--- config.mk ---
export PLATFORM = asap7
export DESIGN_NAME = line_editor_flat
export DESIGN_NICKNAME = d
export VERILOG_FILES = /design/src/rtl/line_editor_if.sv /design/src/rtl/line_editor.sv /design/src/flat_wrapper.sv
export SDC_FILE = /design/constraint.sdc
export NUM_CORES = 1
export LEC_CHECK = 0
export BUFFER_PORTS_ARGS = -buffer_cell BUFx2_ASAP7_75t_R
export CAP_MARGIN = 5
export CORE_MARGIN = 1
export CORE_UTILIZATION = 50
export CORNER = BC
export CTS_BUF_LIST = BUFx2_ASAP7_75t_R BUFx4_ASAP7_75t_R BUFx8_ASAP7_75t_R
export DETAILED_ROUTE_END_ITERATION = 16
export GPL_TIMING_DRIVEN = 1
export PLACE_DENSITY = 0.77
export SYNTH_ARGS = -nofsm -noshare
export SYNTH_HDL_FRONTEND = slang
export SYNTH_SLANG_ARGS = --single-unit
--- constraint.sdc ---
# times in ps, capacitances in fF
create_clock -name clk -period 750 [get_ports clk]
set_clock_uncertainty 10 [all_clocks]
set_input_delay 187.5 -clock clk [delete_from_list [all_inputs] [get_ports clk]]
set_output_delay 187.5 -clock clk [all_outputs]
set_load 0.5 [all_outputs]
--- src/rtl/line_editor_if.sv ---
// line_editor_if: editor event inputs, the ready handshake, and the render/status outputs.
interface line_editor_if #(
  parameter int SYMBOL_WIDTH = 7,
  parameter int MAX_LEN = 32
);
  localparam int PW = $clog2(MAX_LEN + 1);
  logic left;
  logic right;
  logic backspace;
  logic [SYMBOL_WIDTH-1:0] symbol;
  logic ready;
  logic [PW-1:0] rd_addr;
  logic [SYMBOL_WIDTH-1:0] rd_symbol;
  logic [PW-1:0] length;
  logic [PW-1:0] cursor;
  logic changed;
  modport master (
    output left, right, backspace, symbol, rd_addr,
    input ready, rd_symbol, length, cursor, changed
  );
  modport slave (
    input left, right, backspace, symbol, rd_addr,
    output ready, rd_symbol, length, cursor, changed
  );
endinterface

--- src/rtl/line_editor.sv ---
// line_editor: single-line symbol buffer with a cursor. Insert and delete shift the line one entry per cycle.
// Define LINE_EDITOR_WRAP_EN to make left/right wrap around at the ends; by default the cursor saturates.
module line_editor #(
  parameter int SYMBOL_WIDTH = 7,
  parameter int MAX_LEN = 32
) (
  input logic clk,
  input logic rst_n,
  line_editor_if.slave bus
);
  localparam int PW = $clog2(MAX_LEN + 1);
  localparam int AW = MAX_LEN > 1 ? $clog2(MAX_LEN) : 1;
  typedef enum logic [1:0] {IDLE, INSERT, DELETE} state_t;
  state_t state_q, state_d;
  logic [PW-1:0] len_q, len_d, cur_q, cur_d, idx_q, idx_d;
  logic [SYMBOL_WIDTH-1:0] sym_q, sym_d, wd;
  logic chg_q, chg_d, we;
  logic [AW-1:0] wa;
  logic [SYMBOL_WIDTH-1:0] line_q [MAX_LEN];
  logic [PW-1:0] prev_idx, next_idx;
  assign prev_idx = idx_q - PW'(1);
  assign next_idx = idx_q + PW'(1);
  always_comb begin
    state_d = state_q;
    len_d = len_q;
    cur_d = cur_q;
    idx_d = idx_q;
    sym_d = sym_q;
    chg_d = 1'b0;
    we = 1'b0;
    wa = idx_q[AW-1:0];
    wd = '0;
    case (state_q)
      IDLE: begin
        if (bus.left) begin
`ifdef LINE_EDITOR_WRAP_EN
          cur_d = cur_q != '0 ? cur_q - PW'(1) : len_q;
          chg_d = cur_q != '0 || len_q != '0;
`else
          cur_d = cur_q != '0 ? cur_q - PW'(1) : cur_q;
          chg_d = cur_q != '0;
`endif
        end else if (bus.right) begin
`ifdef LINE_EDITOR_WRAP_EN
          cur_d = cur_q != len_q ? cur_q + PW'(1) : '0;
          chg_d = cur_q != len_q || len_q != '0;
`else
          cur_d = cur_q != len_q ? cur_q + PW'(1) : cur_q;
          chg_d = cur_q != len_q;
`endif
        end else if (bus.backspace) begin
          if (cur_q != '0) begin
            idx_d = cur_q - PW'(1);
            state_d = DELETE;
          end
        end else if (bus.symbol != '0 && len_q != PW'(MAX_LEN)) begin
          sym_d = bus.symbol;
          idx_d = len_q;
          state_d = INSERT;
        end
      end
      // Ripple the tail right from the end until the gap reaches the cursor.
      INSERT: begin
        we = 1'b1;
        if (idx_q == cur_q) begin
          wd = sym_q;
          len_d = len_q + PW'(1);
          cur_d = cur_q + PW'(1);
          chg_d = 1'b1;
          state_d = IDLE;
        end else begin
          wd = line_q[prev_idx[AW-1:0]];
          idx_d = prev_idx;
        end
      end
      DELETE: begin
        we = 1'b1;
        if (idx_q == len_q - PW'(1)) begin
          len_d = len_q - PW'(1);
          cur_d = cur_q - PW'(1);
          chg_d = 1'b1;
          state_d = IDLE;
        end else begin
          wd = line_q[next_idx[AW-1:0]];
          idx_d = next_idx;
        end
      end
      default: state_d = IDLE;
    endcase
  end
  always_ff @(posedge clk or negedge rst_n) begin
    if (!rst_n) begin
      state_q <= IDLE;
      len_q <= '0;
      cur_q <= '0;
      idx_q <= '0;
      sym_q <= '0;
      chg_q <= 1'b0;
      for (int i = 0; i < MAX_LEN; i++) line_q[i] <= '0;
    end else begin
      state_q <= state_d;
      len_q <= len_d;
      cur_q <= cur_d;
      idx_q <= idx_d;
      sym_q <= sym_d;
      chg_q <= chg_d;
      if (we) line_q[wa] <= wd;
    end
  end
  assign bus.ready = state_q == IDLE;
  assign bus.rd_symbol = bus.rd_addr < len_q ? line_q[bus.rd_addr[AW-1:0]] : '0;
  assign bus.length = len_q;
  assign bus.cursor = cur_q;
  assign bus.changed = chg_q;
endmodule

--- src/flat_wrapper.sv ---
// flat-port wrapper written by rule: the top's interface ports become plain ports
module line_editor_flat 
#(
  parameter int SYMBOL_WIDTH = 7,
  parameter int MAX_LEN = 32
)
  (clk, rst_n, bus_left, bus_right, bus_backspace, bus_symbol, bus_rd_addr, bus_ready, bus_rd_symbol, bus_length, bus_cursor, bus_changed);
  line_editor_if #(.SYMBOL_WIDTH(SYMBOL_WIDTH), .MAX_LEN(MAX_LEN)) bus_i ();
  input logic clk;
  input logic rst_n;
  input wire logic [$bits(bus_i.left)-1:0] bus_left;
  input wire logic [$bits(bus_i.right)-1:0] bus_right;
  input wire logic [$bits(bus_i.backspace)-1:0] bus_backspace;
  input wire logic [$bits(bus_i.symbol)-1:0] bus_symbol;
  input wire logic [$bits(bus_i.rd_addr)-1:0] bus_rd_addr;
  output wire logic [$bits(bus_i.ready)-1:0] bus_ready;
  output wire logic [$bits(bus_i.rd_symbol)-1:0] bus_rd_symbol;
  output wire logic [$bits(bus_i.length)-1:0] bus_length;
  output wire logic [$bits(bus_i.cursor)-1:0] bus_cursor;
  output wire logic [$bits(bus_i.changed)-1:0] bus_changed;
  assign bus_i.left = bus_left;
  assign bus_i.right = bus_right;
  assign bus_i.backspace = bus_backspace;
  assign bus_i.symbol = bus_symbol;
  assign bus_i.rd_addr = bus_rd_addr;
  assign bus_ready = bus_i.ready;
  assign bus_rd_symbol = bus_i.rd_symbol;
  assign bus_length = bus_i.length;
  assign bus_cursor = bus_i.cursor;
  assign bus_changed = bus_i.changed;
  line_editor #(.SYMBOL_WIDTH(SYMBOL_WIDTH), .MAX_LEN(MAX_LEN)) u_core (.clk(clk), .rst_n(rst_n), .bus(bus_i));
endmodule
==> results.json, run 1 <==
{
  "die_w_um": 26.9,
  "final_common_cell": "NAND2x1",
  "async_flop_share": 1.00,
  "r2r_slack_ps": 191,
  "final_util": 0.525,
  "clock_latency_ps": 69,
  "drcViolationCount": 0,
  "grtUsageTotal": 0.145,
  "endpoint_kind": "output port",
  "critPathSlowestCell": "BUFx6f",
  "synth_cells": 2552,
  "via_per_inst": 9.13,
  "coreArea_um2": 610,
  "nFillCells": 3093,
  "hpwlAfterDp_mm": 5.81,
  "vias": 26055,
  "firstDrtPassIters": 6,
  "initial_core_util": 0.509,
  "arrival_ps": 484,
  "final.period_utilization": 0.909,
  "die_y_um": 26.9,
  "ant_nets": 0,
  "period_needed_ps": 681,
  "first_global_vias": 21911,
  "setup_violations": 0,
  "layout_common_cells": "NAND2x1 (400), DFFASRHQNx1 (252), TIEHIx1 (252)",
  "hp-class": "reg -> reg",
  "tightest_slew_ps": 290,
  "drv_slew": 0,
  "maxCapViolations": 0,
  "layout-drive-gt1-share": 0.366,
  "critical_path_class": "in -> out",
  "ys_ff_latch": 252,
  "cp_max_fo": 52,
  "worstPathBufferInverterCount": 3,
  "drt_iter0_drc": 909,
  "synth_cell_types": 40,
  "grt_start_max_net_pins": 114,
  "clockBufferDepth": 3,
  "grt_overflow": 0,
  "startpoint_type": "input pin",
  "die_area_um2": 725,
  "synth-main-ff-cell": "DFFASRHQNx1",
  "cts.sinks": 252,
  "cts_root_buf": "BUFx8",
  "io_pins": 39,
  "seqPwrFrac": 0.345,
  "crit_chain": "BUFx4 > BUFx6f > OA211x2 > OR3x1 > AND3x1 > OR3x1 > AND3x1 > BUFx2",
  "yosys_warnings": 1,
  "multi_input_area_um2": 188,
  "num_rows": 91,
  "holdBufCountCts": 0,
  "gp_congestion": 0.676,
  "port_buffers": 38,
  "cpPeakStageDelay_ps": 49,
  "yosysSeqAreaShare": 0.308,
  "swShare": 0.309,
  "fmax_ghz": 1.47,
  "syn_to_final_growth_pct": 3.18,
  "outcome": "finished clean",
  "wl_per_cell_um": 3.20,
  "clockPowerShare": 0.553,
  "routed_wl_mm": 9.12,
  "path_clk_slew_ps": 12,
  "antenna_cells": 0,
  "cts_setup_buffers": 0,
  "layout.nets": 2670,
  "p_switching_uw": 250,
  "finalHoldViolCount": 0,
  "synth_area_per_cell_um2": 0.122,
  "syn_area_um2": 310,
  "p_int_uw": 560,
  "p_comb_frac": 0.102,
  "cp_top_family": "buffers and inverters",
  "required_ps": 553,
  "htree_levels": 1,
  "cts_buffers": 31,
  "powerDensity_mw_per_mm2": 2530,
  "p_leak_uw": 0.214,
  "slew-limit-headroom": 0.0945,
  "tns_ps": 0,
  "ff_latch_area_um2": 95.5,
  "cts_tree": "built",
  "grt_pass1_wl_mm": 13.2,
  "rsz0062_at_grt": "false",
  "ir_drop_uv": 1030,
  "cts_resized": 0
}
worst register-to-register path, stage by stage (launching register included):
cell	delay, ps
DFFASRHQNx1	116
INVx2	119
BUFx3	105
AO21x1	29
AO221x1	26
AOI211x1	16
OA211x2	23
OA211x2	60
OA21x2	40
final timing paths:
kind | startpoint | to | cells past startpoint
min in group asynchronous | rst_n | u_core.line_q[100]$_DFFE_PN0P_ | 1
worst min-delay path | u_core.line_q[74]$_DFFE_PN0P_ | u_core.line_q[74]$_DFFE_PN0P_ | 2
worst min register to register | u_core.line_q[74]$_DFFE_PN0P_ | u_core.line_q[74]$_DFFE_PN0P_ | 2
worst max register to register | u_core.idx_q[1]$_DFFE_PN0P_ | u_core.line_q[49]$_DFFE_PN0P_ | 8
worst max-delay path | bus_rd_addr[1] | bus_rd_symbol[6] | 8
max in group asynchronous | rst_n | u_core.line_q[117]$_DFFE_PN0P_ | 2
area by class of cell:
type                    instances  share of cell area
multi-input cells            1879               0.586
flip-flops and latches        252               0.298
tie cells                     252              0.0344
inverters                     178              0.0245
clock buffers                  48              0.0233
well taps                     182              0.0166
repair buffers                 58              0.0158
clock inverters                 6             0.00118
sequential cells by signal (all words and copies together) (netlist names):
register and cells:
u_core.bus.length 6, u_core.sym_q 7, u_core.state_q 2, u_core.line_q 224
u_core.bus.changed 1, u_core.idx_q 6, u_core.bus.cursor 6
layer usage:
layer	wire, um	GRT usage	part of all wire
M2	2850	0.340	0.31
M3	4160	0.274	0.46
M4	1730	0.0614	0.19
M5	311	0.0324	0.034
M6	45	0.00298	0.0049
M7	24	0.00337	0.0026
per-stage QoR:
stage	total power [uW]	area [um^2]	cells	worst slack, ps	hold WS [ps]
2_1_floorplan	346	321	2803	185	38.4
3_3_place_gp	366	313	2801	113	39.9
3_5_place_dp	366	313	2801	112	39.9
4_1_cts	806	320	2855	108	40.5
5_1_grt	829	320	2855	77.9	41.6
6_report	810	320	2855	68.6	40.6
logic make-up after synthesis:
| kind of cell | after synthesis | share of synthesized area |
|---|---|---|
| other | 1 | 0.000141 |
| adder cells (fa/ha/maj) | 4 | 0.00169 |
| buffers and inverters | 420 | 0.0877 |
| XOR/XNOR | 45 | 0.0233 |
| AND/OR/NAND/NOR | 1111 | 0.318 |
| AO/OA/AOI/OAI | 719 | 0.261 |
| flip-flops | 252 | 0.308 |
cell usage after synthesis, types with 6 or more instances:
cell	number	area, um^2
AO32x1	10	1.17
OA211x2	200	23.3
OR4x1	10	1.02
OR3x1	133	11.6
AO21x1	148	12.9
INVx1	176	7.70
NAND2x1	400	35.0
XOR2x2	8	1.28
XNOR2x2	36	5.77
AND4x1	68	6.94
AO221x1	9	1.31
DFFASRHQNx1	252	95.5
AO33x2	14	2.04
NOR2x1	14	1.22
AND2x2	117	10.2
BUFx3	59	5.16
OA21x2	249	25.4
BUFx6f	10	1.46
AOI21x1	6	0.700
OR2x2	229	20.0
AOI211x1	71	12.4
AND3x1	130	11.4
BUFx2	169	12.3
power groups by stage:
stage / combinational (uW) / sequential, uW / clock, uW
finish: 82.9 / 280 / 448
global route: 85.4 / 279 / 464
CTS: 79.8 / 280 / 447
detailed placement: 79.5 / 286 / 0
global placement: 79.4 / 286 / 0
floorplan: 59.7 / 286 / 0
Note: power is estimated with default switching activity, not from simulation.
==> run 2: changes to the inputs <==
Settings changed: REMOVE_ABC_BUFFERS set to 1.
==> run 2 against run 1 <==
Compared with the run above:
- combinational power is 1% lower
- core utilization is essentially flat
- critical path depth increased by 1
- via count decreased by 1.9%
- cell count rose by 0.11%
- sequential power about the same
- die area did not move
- first-iteration DRC count decreased by 12%
- critical endpoint is now bus_rd_symbol[4]
==> results.json, run 2 (synthesis results as in run 1) <==
{
  "grt_start_max_net_pins": 143,
  "gp_congestion": 0.640,
  "grtUsageTotal": 0.140,
  "reg2reg_depth": 7,
  "routed_wl_mm": 8.82,
  "ant_nets": 0,
  "powerDensity_mw_per_mm2": 2530,
  "slew-limit-headroom": 0.188,
  "num_rows": 91,
  "maxCapViolations": 0,
  "required_ps": 553,
  "vias": 25561,
  "final_util": 0.525,
  "finalHoldViolCount": 0,
  "grt_overflow": 0,
  "reg.largest.list": "u_core.line_q: 224 flops, u_core.sym_q: 7 flops",
  "outcome": "finished clean",
  "p_leak_uw": 0.214,
  "clock_latency_ps": 69,
  "path_clk_slew_ps": 13,
  "setup_violations": 0,
  "firstDrtPassIters": 4,
  "cp_max_fo": 56,
  "rsz0062_at_grt": "false",
  "port_buffers": 38,
  "coreArea_um2": 610,
  "first_global_vias": 21572,
  "drcViolationCount": 0,
  "cts_tree": "built",
  "antenna_cells": 0,
  "io_pins": 39,
  "syn_to_final_growth_pct": 3.22,
  "cts_root_buf": "BUFx8",
  "fmax_ghz": 1.55,
  "hold_slack_ps": 41.0,
  "final.period_utilization": 0.858,
  "cts.sinks": 252,
  "hpwlAfterDp_mm": 5.65,
  "clockBufferDepth": 3,
  "cts_setup_buffers": 0,
  "cts_buffers": 31,
  "endpoint_kind": "output port",
  "htree_levels": 1,
  "holdBufCountCts": 0,
  "layout.nets": 2671,
  "whs_path_depth": 2,
  "critical_path_class": "in -> out",
  "grt_pass1_wl_mm": 12.9,
  "largest_reg_flops": 224,
  "hp-class": "reg -> reg",
  "tightest_slew_ps": 260,
  "final_common_cell": "NAND2x1",
  "die_area_um2": 725,
  "layout_common_cells": "NAND2x1 (400), DFFASRHQNx1 (252), TIEHIx1 (252)",
  "wl_per_cell_um": 3.09,
  "ir_drop_uv": 1280,
  "layout-drive-gt1-share": 0.367,
  "drv_slew": 0,
  "die_y_um": 26.9,
  "via_per_inst": 8.94,
  "period_needed_ps": 644,
  "startpoint_type": "input pin",
  "largest-register": "u_core.line_q",
  "initial_core_util": 0.509,
  "cts_resized": 0,
  "drt_iter0_drc": 803,
  "die_w_um": 26.9,
  "arrival_ps": 446
}
run 2: where the power goes:
part | leakage (uW) | switching (uW) | internal [uW] | total, uW
clock | 0.00661 | 199 | 249 | 448
sequential | 0.0253 | 0 | 279 | 280
combinational | 0.182 | 54.0 | 27.9 | 82.0
run 2: final timing paths:
| path | startpoint | to | slack (ps) |
|---|---|---|---|
| worst max-delay path | bus_rd_addr[0] | bus_rd_symbol[4] | 106 |
| min in group asynchronous | rst_n | u_core.line_q[22]$_DFFE_PN0P_ | 131 |
| worst max register to register | u_core.idx_q[2]$_DFFE_PN0P_ | u_core.line_q[38]$_DFFE_PN0P_ | 193 |
| worst min register to register | u_core.sym_q[6]$_DFFE_PN0P_ | u_core.sym_q[6]$_DFFE_PN0P_ | 41 |
| max in group asynchronous | rst_n | u_core.line_q[65]$_DFFE_PN0P_ | 449 |
| worst min-delay path | u_core.sym_q[6]$_DFFE_PN0P_ | u_core.sym_q[6]$_DFFE_PN0P_ | 41 |
run 2: metrics by stage:
| stage | std cells | cell area, um^2 | worst slack [ps] | power, uW | setup TNS (ps) |
|---|---|---|---|---|---|
| after floorplan | 2561 | 302 | -466 | 332 | -112808 |
| after global placement | 2802 | 313 | 131 | 365 | 0 |
| after detailed placement | 2802 | 313 | 125 | 365 | 0 |
| after CTS | 2858 | 320 | 125 | 806 | 0 |
| after global routing | 2858 | 320 | 105 | 827 | 0 |
| final | 2858 | 320 | 106 | 810 | 0 |
run 2: cell type report:
cell class	count	area (um^2)
Multi-Input combinational cell	1879	188
Tie cell	252	11.0
Fill cell	3062	290
Clock buffer	48	7.38
Tap cell	182	5.31
Clock inverter	8	0.583
Inverter	178	7.84
Timing Repair Buffer	59	5.09
Sequential cell	252	95.5
run 2: metal layers:
metal  global-route usage  vias up  wire length (um)
M5                 0.0266       24               265
M1                      -     8726                 -
M3                  0.258     2898              3910
M4                 0.0608      298              1840
M6                0.00119        0                20
M2                  0.345    13615              2780
M7                      0        -                 0
run 2: critical path, stage by stage:
cell and delay [ps]:
BUFx2 29, INVx1 11, BUFx3 38, OA211x2 52, OR3x1 22, AND3x1 14
OR3x1 25, AND3x1 18, BUFx2 15
==> run 3: changes to the inputs <==
Settings changed: CORE_UTILIZATION 50 to 40, PLACE_DENSITY 0.77 to 0.66.
==> run 3 against run 2 <==
Compared with the run above:
- sequential share of layout area is 0.32 points lower
- worst setup slack worse by 22 ps
- count of clock-buffer cells in the layout increased by 8
- critical endpoint is now bus_rd_symbol[3]
- largest cell class unchanged
- largest power group unchanged
==> results.json, run 3 (synthesis results as in run 1) <==
{
  "fmax_ghz": 1.50,
  "antenna_cells": 0,
  "largest_reg_flops": 224,
  "setup_violations": 0,
  "final_common_cell": "NAND2x1",
  "holdBufCountCts": 0,
  "nFillCells": 3889,
  "grtUsageTotal": 0.123,
  "cts_tree": "built",
  "path_clk_slew_ps": 11,
  "finalHoldViolCount": 0,
  "required_ps": 553,
  "gp_congestion": 0.614,
  "firstDrtPassIters": 4,
  "critical_path_class": "in -> out",
  "drv_slew": 0,
  "maxCapViolations": 0,
  "ir_drop_uv": 1330,
  "final.period_utilization": 0.888,
  "ant_nets": 0,
  "cts_setup_buffers": 0,
  "die_y_um": 29.9,
  "cp_max_fo": 37,
  "p_leak_uw": 0.215,
  "die_w_um": 29.9,
  "largest-register": "u_core.line_q",
  "slew-limit-headroom": 0.184,
  "arrival_ps": 469,
  "drcViolationCount": 0,
  "die_area_um2": 892,
  "reg2reg_depth": 9,
  "endpoint_kind": "output port",
  "via_per_inst": 8.74,
  "period_needed_ps": 666,
  "vias": 25677,
  "cts.sinks": 252,
  "first_global_vias": 21671,
  "htree_levels": 2,
  "drt_iter0_drc": 743,
  "syn_to_final_growth_pct": 4.35,
  "hpwlAfterDp_mm": 5.91,
  "reg.largest.list": "u_core.line_q: 224 flops, u_core.sym_q: 7 flops",
  "cts_buffers": 35,
  "num_rows": 102,
  "layout-drive-gt1-share": 0.368,
  "grt_pass1_wl_mm": 13.5,
  "layout_common_cells": "NAND2x1 (400), DFFASRHQNx1 (252), TIEHIx1 (252)",
  "tns_ps": 0,
  "clockBufferDepth": 3,
  "coreArea_um2": 766,
  "rsz0062_at_grt": "false",
  "hp-class": "reg -> reg",
  "outcome": "finished clean",
  "cts_resized": 0,
  "powerDensity_mw_per_mm2": 2650,
  "grt_overflow": 0,
  "startpoint_type": "input pin",
  "cts_root_buf": "BUFx8",
  "whs_path_depth": 2,
  "tightest_slew_ps": 261,
  "initial_core_util": 0.405,
  "port_buffers": 38,
  "final_cell_count_no_fill": 2937,
  "layout.nets": 2675,
  "io_pins": 39,
  "clock_latency_ps": 65,
  "wl_per_cell_um": 3.21,
  "grt_start_max_net_pins": 103,
  "dp_cells": 2876,
  "routed_wl_mm": 9.42
}
## run 3: cell types whose count changed in the layout (fill, tap and decap cells not counted)
cell          delta
BUFx4f           +1
BUFx3            -1
BUFx4            -1
CKINVDCx5p33     +1
INVx4            -3
INVx3            -1
BUFx8            +7
BUFx6f           +1
BUFx2            +1
## run 3: per-layer routing
layer / GRT usage / share of wire / wire length, um / vias to the layer above
M2: 0.284 / 0.34 / 3200 / 14211
M1: - / - / - / 8736
M7: 0 / 0 / 0 / -
M4: 0.0534 / 0.16 / 1550 / 202
M3: 0.246 / 0.48 / 4500 / 2517
M5: 0.0162 / 0.018 / 170 / 11
M6: 0 / 0.00085 / 8 / 0
## run 3: cell type report
cell class	instances	area, um^2	share of cell area
repair buffers	59	5.16	0.0159
tie cells	252	11.0	0.0340
clock buffers	56	8.68	0.0268
well taps	256	7.46	0.0230
flip-flops and latches	252	95.5	0.295
inverters	178	7.84	0.0242
multi-input cells	1879	188	0.579
clock inverters	5	0.569	0.00175
## run 3: final timing paths
kind	from	slack, ps	to
min reg2reg	u_core.line_q[75]$_DFFE_PN0P_	41	u_core.line_q[75]$_DFFE_PN0P_
min	u_core.line_q[75]$_DFFE_PN0P_	41	u_core.line_q[75]$_DFFE_PN0P_
max	bus_rd_addr[0]	84	bus_rd_symbol[3]
min in group asynchronous	rst_n	125	u_core.line_q[4]$_DFFE_PN0P_
max in group asynchronous	rst_n	459	u_core.bus.cursor[5]$_DFFE_PN0P_
max reg2reg	u_core.idx_q[1]$_DFFE_PN0P_	221	u_core.line_q[207]$_DFFE_PN0P_
## run 3: power breakdown
part	total, uW	internal, uW	switching [uW]
clock network	496	291	205
logic	83.0	28.4	54.4
registers	280	280	0
## run 3: worst max-delay path, stage by stage
cell and delay [ps]:
BUFx2 27, INVx1 58, BUFx6f 35, OA211x2 41
OR3x1 21, AND3x1 13, OR3x1 25, AND3x1 19
BUFx2 16
## run 3: per-stage QoR
step                hold WS (ps)  worst slack [ps]   util  cell area, um^2  total power, uW
floorplan                   38.4              -466      -              302              332
global placement            39.9               104  0.411              315              366
detailed placement          40.0               102  0.411              315              366
CTS                         40.8               101  0.423              324              856
global route                42.4              82.0  0.423              324              880
finish                      40.8              83.9  0.423              324              858
